`src/rtl/alu_seq_pkg.sv`:
```
// Shared types and constants for the ALU_32 command initiator/checker.
// Holds the FSM state encoding and default widths.
package alu_seq_pkg;

    localparam int DATA_W_DEF = 32;
    localparam int SEL_W_DEF  = 3;
    localparam int IDX_W      = 8;
    localparam int LAT_W      = 4;

    typedef enum logic [1:0] {
        IDLE   = 2'd0,
        WAIT   = 2'd1,
        REPORT = 2'd2
    } state_t;

endpackage

```
`src/rtl/alu_seq_sat_counter.sv`:
```
// Saturating up-counter with synchronous clear.
// Clear dominates a coincident increment.
module alu_seq_sat_counter #(
    parameter int CNT_W = 16
) (
    input  logic             i_clk,
    input  logic             i_reset,
    input  logic             i_inc,
    input  logic             i_clear,
    output logic [CNT_W-1:0] o_count
);

    // count up, stick at all-ones, clear/reset win over increment
    always_ff @(posedge i_clk) begin
        if (i_reset || i_clear) begin
            o_count <= '0;
        end else if (i_inc && (o_count != '1)) begin
            o_count <= o_count + CNT_W'(1);
        end
    end

endmodule

```
`src/rtl/alu_seq_driver.sv`:
```
// Drives one command at a time into ALU_32, samples the result after a
// fixed latency, compares it under a mask and returns a response.
module alu_seq_driver
    import alu_seq_pkg::*;
#(
    parameter int DATA_W      = DATA_W_DEF,
    parameter int SEL_W       = SEL_W_DEF,
    parameter int ALU_LATENCY = 1,
    parameter int CNT_W       = 16
) (
    input  logic              i_clk,
    input  logic              i_reset,
    input  logic              i_cmd_valid,
    output logic              o_cmd_ready,
    input  logic [DATA_W-1:0] i_cmd_A,
    input  logic [DATA_W-1:0] i_cmd_in0,
    input  logic [DATA_W-1:0] i_cmd_in1,
    input  logic [SEL_W-1:0]  i_cmd_select,
    input  logic [DATA_W-1:0] i_cmd_expected,
    input  logic [DATA_W-1:0] i_cmd_mask,
    output logic [DATA_W-1:0] o_alu_A,
    output logic [DATA_W-1:0] o_alu_in0,
    output logic [DATA_W-1:0] o_alu_in1,
    output logic [SEL_W-1:0]  o_alu_select,
    input  logic [DATA_W-1:0] i_alu_out,
    output logic              o_rsp_valid,
    input  logic              i_rsp_ready,
    output logic [DATA_W-1:0] o_rsp_result,
    output logic              o_rsp_pass,
    output logic [IDX_W-1:0]  o_rsp_index,
    input  logic              i_clear_counts,
    output logic [CNT_W-1:0]  o_pass_count,
    output logic [CNT_W-1:0]  o_fail_count,
    output logic              o_busy
);

    localparam logic [LAT_W-1:0] LAT_INIT = LAT_W'(ALU_LATENCY);

    state_t              state;
    state_t              state_nx;
    logic                accept;
    logic                sample;
    logic                pass_now;
    logic [LAT_W-1:0]    lat_cnt;
    logic [IDX_W-1:0]    idx_cnt;
    logic [DATA_W-1:0]   exp_q;
    logic [DATA_W-1:0]   mask_q;

    assign pass_now = (((i_alu_out ^ exp_q) & mask_q) == '0);
    assign o_busy   = (state != IDLE);

    // state register
    always_ff @(posedge i_clk) begin
        if (i_reset) begin
            state <= IDLE;
        end else begin
            state <= state_nx;
        end
    end

    // next state, handshake outputs and sample strobe
    always_comb begin
        state_nx    = state;
        o_cmd_ready = 1'b0;
        o_rsp_valid = 1'b0;
        accept      = 1'b0;
        sample      = 1'b0;
        unique case (state)
            IDLE: begin
                o_cmd_ready = ~i_reset;
                if (i_cmd_valid && !i_reset) begin
                    accept   = 1'b1;
                    state_nx = WAIT;
                end
            end
            WAIT: begin
                if (lat_cnt == '0) begin
                    sample   = 1'b1;
                    state_nx = REPORT;
                end
            end
            REPORT: begin
                o_rsp_valid = 1'b1;
                if (i_rsp_ready) begin
                    state_nx = IDLE;
                end
            end
            default: begin
                state_nx = IDLE;
            end
        endcase
    end

    // command capture, latency countdown and response capture
    always_ff @(posedge i_clk) begin
        if (i_reset) begin
            o_alu_A      <= '0;
            o_alu_in0    <= '0;
            o_alu_in1    <= '0;
            o_alu_select <= '0;
            exp_q        <= '0;
            mask_q       <= '0;
            lat_cnt      <= '0;
            idx_cnt      <= '0;
            o_rsp_index  <= '0;
            o_rsp_result <= '0;
            o_rsp_pass   <= 1'b0;
        end else begin
            if (accept) begin
                o_alu_A      <= i_cmd_A;
                o_alu_in0    <= i_cmd_in0;
                o_alu_in1    <= i_cmd_in1;
                o_alu_select <= i_cmd_select;
                exp_q        <= i_cmd_expected;
                mask_q       <= i_cmd_mask;
                lat_cnt      <= LAT_INIT;
                o_rsp_index  <= idx_cnt;
                idx_cnt      <= idx_cnt + IDX_W'(1);
            end else if (state == WAIT && lat_cnt != '0) begin
                lat_cnt <= lat_cnt - LAT_W'(1);
            end
            if (sample) begin
                o_rsp_result <= i_alu_out;
                o_rsp_pass   <= pass_now;
            end
        end
    end

    alu_seq_sat_counter #(
        .CNT_W (CNT_W)
    ) u_pass_cnt (
        .i_clk   (i_clk),
        .i_reset (i_reset),
        .i_inc   (sample & pass_now),
        .i_clear (i_clear_counts),
        .o_count (o_pass_count)
    );

    alu_seq_sat_counter #(
        .CNT_W (CNT_W)
    ) u_fail_cnt (
        .i_clk   (i_clk),
        .i_reset (i_reset),
        .i_inc   (sample & ~pass_now),
        .i_clear (i_clear_counts),
        .o_count (o_fail_count)
    );

endmodule

```
`config.mk`:
```
export PLATFORM = ihp-sg13g2
export DESIGN_NAME = alu_seq_driver
export DESIGN_NICKNAME = d
export VERILOG_FILES = /design/src/rtl/alu_seq_pkg.sv /design/src/rtl/alu_seq_sat_counter.sv /design/src/rtl/alu_seq_driver.sv
export SDC_FILE = /design/constraint.sdc
export NUM_CORES = 1
export LEC_CHECK = 0
export BUFFER_PORTS_ARGS = -buffer_cell sg13g2_buf_1
export CORE_UTILIZATION = 40
export CTS_CLUSTER_SIZE = 7
export DETAILED_ROUTE_END_ITERATION = 12
export GPL_ROUTABILITY_DRIVEN = 0
export HOLD_SLACK_MARGIN = 0.1
export PLACE_DENSITY_LB_ADDON = 0.08
export SYNTH_ARGS = -nofsm -noshare
export SYNTH_HDL_FRONTEND = slang
export SYNTH_SLANG_ARGS = --single-unit
```
`constraint.sdc`:
```
create_clock -name i_clk -period 1.82 [get_ports i_clk]
set_input_delay 0.364 -clock i_clk [delete_from_list [all_inputs] [get_ports i_clk]]
set_output_delay 0.364 -clock i_clk [all_outputs]
set_load 0.03 [all_outputs]
```
==> run summary, run 1 <==
The flow ran to the end, and the final reports show no timing, DRC or antenna violations. The number of global-route vias before repair is 10.6k. TritonCTS built the clock tree. The CTS buffer count is 45. The library cell contributing the largest single delay on the critical path is sg13g2_nor4_2.

At the pin with the least slew margin, the transition time is 0.237 ns. Counting along the longest clock path gives a buffer depth of 3. Across the placement rows, the number of tap cells is 0. Clock-pin slew was measured on the worst setup and hold paths at 0.02 ns.

Number of distinct library cell variants in the gate-level netlist after synthesis: 36. Setup repair after global routing left no endpoint under its margin. Number of clock sinks: 250. The path category of the worst min-delay check was input pin to flop.

The die covers 70300 um^2. Setup violations remaining at the end of the flow were counted as 0. The first global-routing pass estimated 74.3 mm of wire.

Dividing the detail-routed via count by the number of cells gives 5.02. The H-tree was split into 3 levels. The critical path goes through xor2_1 > a22oi_1 > nand4_1 > buf_1 > nor4_2 > buf_8 > buf_2 > or3_2 > a21oi_2. The count of placed standard cells including taps was 1898.

After layout, the worst path uses 85.8% of the clock period. The tools report the estimated wirelength of the detail-placed design as 41.3 mm. For the post-synthesis sequential area ratio, the log shows 57.8%. The most used flip-flop cell after synthesis is sg13g2_dfrbpq_1. After synthesis, the mean cell area works out to 17.2 um^2.

Port buffering added 374 buffers. The finished layout holds 1948 standard cells, fillers aside. The insertion delay of the later-clocked pin in the worst-skew pair is 0.30 ns.

In this run the vertical extent of the chip is 265 um. The leftover overflow at the end of global routing came out at 0. The analysis attributes to cell leakage a power of 1.63 uW. Clock tree synthesis selected as its root buffer the cell sg13g2_buf_8. The critical path is of the flop to flop type. For the initial core utilization, the log shows 40.7%. The layout overhead on the synthesized area is 32.4%, and the number of design-rule violations left by the first detailed-router iteration is 340. The routed design has 50.0 mm of wire. Measured in cells, the most critical reg-to-reg path has a length of 9. Setup skew after layout: 0.0104 ns. The logs give 21200 um^2 for the netlist area before placement and 14600 uW for the overall power.

The logs give 0 for the max-fanout violation count and 1232 for the number of standard cells after synthesis. After the last flow step, the layout net total stands at 2145. The run gives 9 as the largest net degree at the start of global routing. Gate family responsible for the most delay along the worst path: simple AND/OR/NAND/NOR gates. The number of optimization iterations in the first detailed-route pass is 4, and the count of antenna-violating nets left after detailed routing is 0. For the initial antenna violation count, the log shows 0. For the worst setup path, the data required time is 2.00 ns. The tools report the element type at the critical path end as a flop.

Buffers inserted to repair hold after CTS numbered 0. The number of buffers inserted by post-CTS setup repair was 0; the via count of the routed design was 9782. The count of standard-cell rows was 60. After detailed routing, the average wire length per cell comes to 25.7 um. For this run, the slowest stage of the critical path takes 0.21 ns. The run gives 0 as the count of max-cap constraint violations. The critical path runs through a total of 9 cells.

The core region is 52000 um^2. Along the worst path, the maximum fanout reaches 8. The logs give 1.74 ns for the arrival time of data at the critical path endpoint and 856 um for the Metal4 layer wire length in the routed design. For the number of antenna repair diodes, the log shows 0.

For the max-slew violation count, the log shows 0. The overall die width is 265 um. The run gives 640 MHz as the fmax. Wire segments on Metal3 add up to 23.5 mm in the final route. Across the VDD grid, the largest voltage drop is 12.0 mV. Measured against its own limit, the worst slew margin works out to 90.5%. During I/O placement, the number of pins put on the boundary was 375. The number of register bits inferred by synthesis was 250. The worst setup path is launched from a flop. The share of post-route cells with drive strength above 1 is 4.93%.

For this run, design rule violations remaining after detail routing come to 0. After detailed routing, the wire length on Metal2 is 25.6 mm. The combined buffer and inverter count along the critical path is 3, and the filler cell count is 2992. The tools report the number of warnings reported in the yosys synthesis log as 1. Post-CTS repair changed the size of 0 cells. The depth of the worst hold-timing path came out at 3.

The routed design could run at a clock period as short as 1.56 ns. The total power divided by cell area is 522 nW/um^2. The number of failing hold endpoints at the final stage was 0; the total track usage was 9.22%.
metrics by stage:
stage           TNS, ns  instance area (um^2)  util (%)  setup WS (ns)  hold WS [ns]
3_5_place_dp     -0.105                 26000      50.0        -0.0191         0.288
3_3_place_gp   -0.00613                 26000      50.0       -0.00613         0.280
4_1_cts               0                 28000      53.9          0.244         0.178
2_1_floorplan         0                 23000         -          0.104         0.272
5_1_grt               0                 28000      53.9         0.0835         0.176
6_report              0                 28000      53.9          0.258         0.213
final cells by class:
class	count	area, um^2	share of cell area, %
Tie cell	250	1810	6.47
Inverter	9	49.0	0.175
Clock buffer	49	2030	7.23
Sequential cell	250	12200	43.7
Clock inverter	1	7.26	0.0259
Multi-Input combinational cell	877	8090	28.9
Timing Repair Buffer	512	3810	13.6
cell usage after synthesis (3+ instances only):
cell	count	area share, %
sg13g2_inv_1	9	0.23
sg13g2_and2_1	11	0.47
sg13g2_and4_1	10	0.69
sg13g2_a21oi_1	48	2.1
sg13g2_or2_1	3	0.13
sg13g2_nand2_1	248	8.5
sg13g2_nand3_1	19	0.81
sg13g2_mux2_1	3	0.26
sg13g2_nor2_1	21	0.72
sg13g2_buf_2	18	0.77
sg13g2_a21oi_2	15	1.0
sg13g2_o21ai_1	197	8.4
sg13g2_or3_2	6	0.41
sg13g2_or3_1	16	0.96
sg13g2_a22oi_1	19	0.97
sg13g2_nand4_1	19	0.98
sg13g2_buf_4	5	0.34
sg13g2_buf_1	70	2.4
sg13g2_dfrbpq_1	250	58
sg13g2_nor2b_1	5	0.21
sg13g2_nand2b_1	174	7.5
sg13g2_nor3_1	7	0.30
sg13g2_nor4_1	3	0.15
sg13g2_xor2_1	38	2.6
worst reg2reg max path, stage by stage, from the launching register on:
cell and delay (ns):
sg13g2_dfrbpq_1 0.18, sg13g2_xor2_1 0.11, sg13g2_a22oi_1 0.19, sg13g2_nand4_1 0.19, sg13g2_buf_1 0.13, sg13g2_nor4_2 0.21, sg13g2_buf_8 0.14, sg13g2_buf_2 0.12
sg13g2_or3_2 0.12, sg13g2_a21oi_2 0.05
placed cells by master, fill, tap and decap left out, types with 9 or more instances in the layout:
cell type | Yosys | final
sg13g2_a21oi_1 | 48 | 48
sg13g2_a21oi_2 | 15 | 15
sg13g2_a22oi_1 | 19 | 19
sg13g2_and2_1 | 11 | 11
sg13g2_and4_1 | 10 | 10
sg13g2_buf_1 | 70 | 494
sg13g2_buf_16 | 0 | 40
sg13g2_buf_2 | 18 | 12
sg13g2_buf_8 | 2 | 12
sg13g2_dfrbpq_1 | 250 | 250
sg13g2_inv_1 | 9 | 9
sg13g2_nand2_1 | 248 | 248
sg13g2_nand2b_1 | 174 | 174
sg13g2_nand3_1 | 19 | 19
sg13g2_nand4_1 | 19 | 19
sg13g2_nor2_1 | 21 | 21
sg13g2_o21ai_1 | 197 | 197
sg13g2_or3_1 | 16 | 16
sg13g2_tiehi | 1 | 250
sg13g2_xor2_1 | 38 | 38
layer usage:
layer	vias up	GRT usage [%]	share of wire, %
Metal3	91	15.9	47
Metal1	5514	-	-
Metal2	4177	21.5	51
Metal4	0	0	1.7
Metal5	-	0	0
state kept, by name, summed over array words and instances (netlist names):
| signal | flops |
|---|---|
| o_alu_select | 3 |
| o_alu_in0 | 32 |
| o_alu_in1 | 32 |
| mask_q | 32 |
| idx_cnt | 8 |
| o_rsp_result | 32 |
| u_fail_cnt.o_count | 16 |
| o_rsp_index | 8 |
| lat_cnt | 4 |
| state | 2 |
| exp_q | 32 |
| o_alu_A | 32 |
| o_rsp_pass | 1 |
| u_pass_cnt.o_count | 16 |
path summary, 6_finish.rpt:
path | from | to | slack, ns
worst min register to register | o_rsp_result[23] | o_rsp_result[23] | 0.29
worst max-delay path | exp_q[13] | u_fail_cnt.o_count[1] | 0.26
worst min-delay path | i_cmd_expected[7] | exp_q[7] | 0.21
worst max register to register | exp_q[13] | u_fail_cnt.o_count[1] | 0.26
where the power goes:
group | switching [uW] | internal, uW
combinational | 862 | 466
sequential | 130 | 7910
clock | 1730 | 3540
cells by family (layout without fill, tap and decap cells):
logic type,after synthesis,count (layout),synth area share (%)
AND/OR/NAND/NOR,553,553,22.6
AO/OA/AOI/OAI,281,281,12.6
flip-flops,250,250,57.8
buffers and inverters,104,571,3.97
XOR/XNOR,40,40,2.74
multiplexers,3,3,0.257
other,1,250,0.0343
Note: power is estimated with default switching activity, not from simulation.
==> inputs of run 2 (changes only) <==
--- a/config.mk
+++ b/config.mk
@@ -6,6 +6,7 @@
 export NUM_CORES = 1
 export LEC_CHECK = 0
 export BUFFER_PORTS_ARGS = -buffer_cell sg13g2_buf_1
+export CORE_MARGIN = 25
 export CORE_UTILIZATION = 40
 export CTS_CLUSTER_SIZE = 7
 export DETAILED_ROUTE_END_ITERATION = 12
==> run summary, run 2 (synthesized netlist as in run 1, its figures left out) <==
The flow ran to the end, and the final reports show no timing, DRC or antenna violations. Global routing consumed, over all layers together, 8.66% of the routing resources. The number of clock sinks came out at 250. Counting cells, the worst reg-to-reg path comes to 9. The completed layout was analyzed and its total power is 14700 uW. The run gives 0 as the number of design rule violations left after detail routing. Fill cells in the final layout number 2996. The area growth from synthesis to layout is 33.2%. The H-tree was split into 3 levels.

The worst setup path is launched from a flop. Dividing total power by cell area gives a power density of 521 nW/um^2. The worst flop-to-flop path startpoint was exp_q[22]. The worst-case clock buffer depth came out at 3. Setup violations remaining at the end of the flow were counted as 0. The post-route minimum period came out at 1.57 ns. In this run, post-CTS hold repair placed 0 buffers. For the total of cells resized after clock tree synthesis, the log shows 0. The end of the worst register-to-register path was u_fail_cnt.o_count[11]. The multi-input combinational cells in the finished layout cover a total of 8090 um^2. The worst hold path begins at i_cmd_in0[28]. The logs give 45 for the CTS buffer count and 0 for the max-fanout violation count. The arrival time of data at the critical path endpoint was 1.76 ns; the initial core utilization was 40.7%. The count of max-cap constraint violations is 0, and the fraction of power spent switching nets is 18.7%. Including well taps, the total number of placed cells is 1904. The tools report the launching element of the worst setup path as exp_q[22].

Of the available clock period, the critical path in the final layout requires 86.4%. TritonCTS built the clock tree. The setup skew after layout was 0.0131 ns; the number of global-route vias before repair was 10.7k.

Summing over every cut layer, the via total after detailed routing is 9941. Counting instances, the worst hold path has a depth of 3. Combinational logic burns 9.4% of the power. The worst-case IR drop observed on VDD is 16.1 mV.

In the layout the commonest cells are sg13g2_buf_1, sg13g2_dfrbpq_1, sg13g2_tiehi, sg13g2_nand2_1, sg13g2_o21ai_1. After floorplanning, the core was divided into 60 placement rows. Of all nets on the critical path, the largest fanout is 8. Setup slack on the worst reg-to-reg path comes out at 0.25 ns. Wires add up to 52.7 mm. The clock network power share was 35.9%; the fmax was 636 MHz.

The leftover overflow at the end of global routing came out at 0. Summed over all nets, the half-perimeter wirelength after detailed placement is 43.9 mm. The count of antenna-violating nets left after detailed routing was 0; the average via count per standard cell was 5.09. Clock-pin slew was measured on the worst setup and hold paths at 0.02 ns. The flow inserted 0 tap cells.

The final core area utilization is 54.2%. Overall die width: 280 um. The net count of the finished layout is 2151. Clock latency on the worst-skew pair, taken at its later pin, is 0.31 ns.

Of the total power, registers draw 54.7%. The number of failing hold endpoints at the final stage was 0; the transition time at the pin with the least slew margin was 0.240 ns. The switching power is 2740 uW, and the die footprint is 78500 um^2. Summing all flip-flop and latch instances after layout gives 12200 um^2. The logs give 0 for the max-slew violation count and 0 for the initial antenna violation count. The tools report the clock tree root driver cell as sg13g2_buf_8. The height of the die was 280 um. Data on the critical path is required at its endpoint by 2.00 ns. The number of antenna repair diodes was 0; the number of buffers inserted by post-CTS setup repair was 0.

The total area inside the core boundary comes to 52000 um^2. Setup repair after global routing left no endpoint under its margin. After detailed routing, the average wire length per cell comes to 27.0 um. The path category of the worst min-delay check is input pin to flop. The share of post-route cells with drive strength above 1 is 5.83%, and the largest net degree at the start of global routing is 9.

Leaving out fill and tap cells, the most frequent cell in the layout is sg13g2_buf_1. The worst setup path is of the flop to flop kind. The run gives 375 as the top-level I/O count.

The element type at the critical path end was a flop. Summed over all cells, the static leakage comes to 1.62 uW. The first global-routing pass estimated 77.1 mm of wire. The finished layout holds 1954 standard cells, fillers aside. The detailed router finished its first iteration with 454 violations. The internal power of the cells totals 11900 uW. The count of port buffers added during placement came out at 374. The endpoint with the worst hold slack was o_alu_in0[28]. In this run the tightest slew margin relative to its limit is 90.4%. Number of optimization iterations in the first detailed-route pass: 4.
run 2: changes by cell type in the layout (fill, tap and decap cells not counted), sizes merged:
cell / before / now
buf: 561 / 567
run 2: worst max path at each step:
stage	endpoint	slack [ns]	depth (start not counted)
2_1_floorplan	idx_cnt[7]	0.10	9
3_3_place_gp	u_fail_cnt.o_count[12]	0.03	10
3_5_place_dp	u_fail_cnt.o_count[3]	-0.01	10
4_1_cts	u_fail_cnt.o_count[11]	0.25	9
5_1_grt	u_pass_cnt.o_count[2]	0.17	7
6_report	u_fail_cnt.o_count[11]	0.25	9
run 2: metrics by stage:
stage	setup slack (ns)	hold slack (ns)	area, um^2	setup TNS, ns
floorplan	0.104	0.272	23000	0
global placement	0.0263	0.284	26200	0
detailed placement	-0.0130	0.290	26200	-0.0803
CTS	0.248	0.181	28200	0
global route	0.168	0.182	28200	0
finish	0.247	0.213	28200	0
run 2: routing by layer:
| layer | routed length [um] | track usage [%] |
|---|---|---|
| Metal5 | 0 | 0 |
| Metal4 | 469 | 0 |
| Metal3 | 24100 | 14.4 |
| Metal2 | 28100 | 20.9 |
run 2: cell type report:
type | instances | area share [%]
flip-flops and latches | 250 | 43.4
tie cells | 250 | 6.43
clock buffers | 49 | 7.18
inverters | 9 | 0.174
clock inverters | 1 | 0.0257
repair buffers | 518 | 14.1
multi-input cells | 877 | 28.7
run 2: power groups by stage:
stage	logic, uW	registers [uW]	clock network, uW
after floorplan	647	8280	0
after global placement	1370	8090	0
after detailed placement	1380	8100	0
after CTS	1380	8040	5360
after global routing	1520	8060	5590
final	1380	8040	5280
run 2: critical path, cell delays in order, from the launching register on:
cell and delay [ns]:
sg13g2_dfrbpq_1 0.18, sg13g2_xor2_1 0.11, sg13g2_a22oi_1 0.17, sg13g2_nand4_1 0.26, sg13g2_buf_1 0.16, sg13g2_nor4_2 0.15
sg13g2_buf_8 0.13, sg13g2_buf_2 0.12, sg13g2_or3_1 0.11, sg13g2_a21oi_2 0.05
==> inputs of run 3 (changes only) <==
--- a/config.mk
+++ b/config.mk
@@ -15,4 +15,5 @@
 export PLACE_DENSITY_LB_ADDON = 0.08
 export SYNTH_ARGS = -nofsm -noshare
 export SYNTH_HDL_FRONTEND = slang
+export SYNTH_HIERARCHICAL = 1
 export SYNTH_SLANG_ARGS = --single-unit
==> run summary, run 3 <==
Walking the worst path, the cells encountered are xor2_1 > a22oi_1 > nand4_1 > or4_1 > nor2_2 > nand4_1 > buf_1 > nor4_2 > buf_1 > nor2_2 > nor3_2. In this run the core area contains 60 standard-cell rows. The static leakage power came out at 1.62 uW. The die covers 77800 um^2. The internal portion of the total power is 11700 uW. After Yosys synthesis, and, or, nand and nor cells account for 21.2% of the synthesized area. The detailed router placed 9842 vias in this run. After synthesis, the share of cell area in mux cells is 0.519%. For this configuration, the core starts out at a cell density of 40.5%. The H-tree generated during clock tree synthesis spans 3 levels. For the fmax, the log shows 560 MHz. By startpoint and endpoint, the worst setup path is classified as flop to flop.

Leading cell type in the layout, fill and taps excluded: sg13g2_buf_1. Timing analysis after detailed placement gives a worst setup slack of -0.402 ns. The average via count per standard cell was 5.01. Counting instances in the post-synthesis netlist gives the leading cell types as sg13g2_nand2_1, sg13g2_dfrbpq_1, sg13g2_o21ai_1.

Yosys attributes the largest share of cell area to sg13g2_dfrbpq_1, sg13g2_nand2_1, sg13g2_o21ai_1, sg13g2_xor2_1, sg13g2_a21oi_1. The layout overhead on the synthesized area is 33.1%. The tools report the setup skew after layout as 0.00981 ns.

The kind of cell with the highest combined delay along the critical path is simple AND/OR/NAND/NOR gates. The number of hold buffers added after CTS was 0. Final count of negative-setup-slack endpoints: 0. Wires add up to 51.7 mm. The first global-routing pass estimated 74.6 mm of wire. The compound-gate portion of the synthesized area came out at 11.6%.

Net switching is 17.8% of the power. The logs give 0 for the number of failing hold endpoints at the final stage and 0 for the count of max-cap constraint violations. Across the VDD grid, the largest voltage drop is 18.8 mV. After layout, the worst path uses 98.0% of the clock period. The run gives 45 as the CTS buffer count. The flow inserted 0 tap cells.

After detailed routing, the number of remaining DRC violations is 0. The tree built by TritonCTS fans out to 250 sinks. The max-slew violation count is 0, and the post-route minimum period is 1.78 ns. The path category of the worst min-delay check is input pin to flop.

The number of global-route vias before repair was 10.3k; the number of distinct library cell variants in the gate-level netlist after synthesis was 35. The total track usage was 8.49%. The top cell types in the final layout, fill and taps aside, are sg13g2_buf_1, sg13g2_nand2_1, sg13g2_tiehi, sg13g2_dfrbpq_1, sg13g2_o21ai_1. The logs give 0.214 ns for the worst slack on hold paths and 0 for the initial antenna violation count.

The root buffer cell chosen for the clock tree is sg13g2_buf_8. In this run, placement finished with an instance count of 1908. The detailed router finished its first iteration with 350 violations. At the worst endpoint, the required time is 2.00 ns. In the synthesized netlist, the number of instances is 1208. The flow ran to the end, and the final reports show no timing, DRC or antenna violations. TritonCTS built the clock tree.

The overall power was 14300 uW. In this run the deepest clock path goes through 3 buffers. Port buffering added 374 buffers.

sg13g2_dfrbpq_1 takes more of the synthesized area than any other cell. For the area of the core, the log shows 51800 um^2. Detailed placement ended at an HPWL of 42.9 mm. The count of antenna-violating nets left after detailed routing is 0, and the post-CTS clock slew at the launch and capture registers of the worst setup and hold paths is 0.02 ns. Data arrives at the worst endpoint at 1.97 ns. Per report_power, the clock group accounts for 36.9% of the total. For this run, the post-layout net count is 2162. During I/O placement, the number of pins put on the boundary was 375. In the post-synthesis netlist, the cell with the most instances is sg13g2_nand2_1. Synthesized area divided by synthesized cell count: 17.4 um^2. For this run, the number of Yosys warnings is 5. The leftover overflow at the end of global routing was 0. For this run, the detailed router's first-pass iteration total came to 4. The later pin in the worst-skew pair is clocked with a latency of 0.31 ns. The count of cells in the finished layout, fillers not included, comes to 1965. The register share of total power is 55.7%, and the filler cell count is 2997.

The run gives 2540 uW as the switching power. In this run the horizontal extent of the chip is 279 um. By area, the combinational part of the netlist is dominated by simple AND/OR/NAND/NOR gates.

Most used flip-flop cell after synthesis: sg13g2_dfrbpq_1. After layout, the worst setup slack is 0.0356 ns. After detailed routing, the average wire length per cell comes to 26.3 um. The tools report the largest net degree at the start of global routing as 9.

The proportion of netlist area held by the largest area contributor was 58.4%. The peak per-stage delay on the critical path is 0.28 ns. The worst setup path is captured at a flop. For this run, the register share of the synthesized area comes to 58.4%.

For the pin with the worst max-slew slack, the measured transition is 0.410 ns. Setup repair after global routing could not meet its margin everywhere. The library cell contributing the largest single delay on the critical path is sg13g2_or4_1. The synthesized netlist devotes 2.77% of its cell area to XOR and XNOR gates. In this run the power density over the cells is 512 nW/um^2.

The number of buffers and inverters on the critical path is 2. The tools report the launching element type of the critical path as a flop. Number of register bits inferred by synthesis: 250. The max-fanout violation count came out at 0. In this run, the combinational gates consume 7.4% of the power. In this run the vertical extent of the chip is 279 um.

Cells with a size suffix above 1 make up 5.75% of the layout. The tools report the relative slew slack as 83.7%. Of all nets on the critical path, the largest fanout is 5.

The logs give 0 for the number of antenna repair diodes and 21000 um^2 for the netlist area before placement.
run 3: cell count changes in the layout (fill, tap and decap cells not counted), moves of 8 or more:
cell,before,now
sg13g2_nor2_1,21,29
sg13g2_o21ai_1,197,188
sg13g2_a21oi_2,15,3
sg13g2_buf_1,482,504
sg13g2_nand2b_1,174,1
sg13g2_or3_1,16,5
sg13g2_nand3_1,19,8
sg13g2_nand2_1,248,420
run 3: layout make-up:
type	count	area, um^2	share of cell area, %
flip-flops and latches	250	12300	43.9
multi-input cells	864	7620	27.3
repair buffers	538	4100	14.7
clock buffers	49	2030	7.27
tie cells	250	1810	6.50
inverters	13	70.8	0.254
clock inverters	1	7.26	0.0260
run 3: kinds of logic (layout without fill, tap and decap cells):
| group | count (synthesis) | after routing |
|---|---|---|
| flops | 250 | 250 |
| other cells | 3 | 250 |
| simple gates | 554 | 554 |
| compound gates | 264 | 264 |
| xor+xnor | 40 | 40 |
| buf+inv | 91 | 601 |
| mux | 6 | 6 |
run 3: what timing repair did:
action | CTS | global route
pin swaps | 9 | 22
setup buffers | 5 | 3
setup endpoints to repair | 13 | 30
resized for setup | 4 | 11
run 3: tightest hold or removal path: cells and delay by family:
| family | cells | cell delay, ns |
|---|---|---|
| compound gates | 1 | 0.04 |
| simple gates | 1 | 0.03 |
| buf+inv | 1 | 0.05 |
run 3: power by group through the flow:
stage | clock, uW | combinational, uW | sequential [uW]
CTS | 5350 | 1080 | 7960
finish | 5270 | 1060 | 7960
global route | 5570 | 1190 | 7980
floorplan | 0 | 486 | 8180
detailed placement | 0 | 1070 | 8020
global placement | 0 | 1060 | 8010
run 3: final timing paths:
check	to	from	slack, ns	depth (start not counted)
hold / removal	exp_q[9]	i_cmd_expected[9]	0.21	3
hold reg to reg	o_rsp_index[2]	o_rsp_index[2]	0.29	2
setup / recovery	u_pass_cnt/o_count[13]	exp_q[25]	0.04	11
setup reg to reg	u_pass_cnt/o_count[13]	exp_q[25]	0.04	11
run 3: per-stage QoR:
stage / setup TNS [ns] / util (%) / area [um^2]
floorplan: 0 / - / 22800
global placement: -6.99 / 49.7 / 25700
detailed placement: -8.33 / 49.7 / 25800
CTS: -0.0421 / 53.7 / 27800
global route: -0.613 / 53.8 / 27900
finish: 0 / 53.8 / 27900
run 3: metal layers:
layer / track usage (%) / wire length [um] / share of wire, % / up-vias
Metal2: 20.7 / 27900 / 54 / 4307
Metal3: 13.9 / 23300 / 45 / 59
Metal4: 0 / 472 / 0.91 / 0
Metal1: - / - / - / 5476
Metal5: 0 / 0 / 0 / -
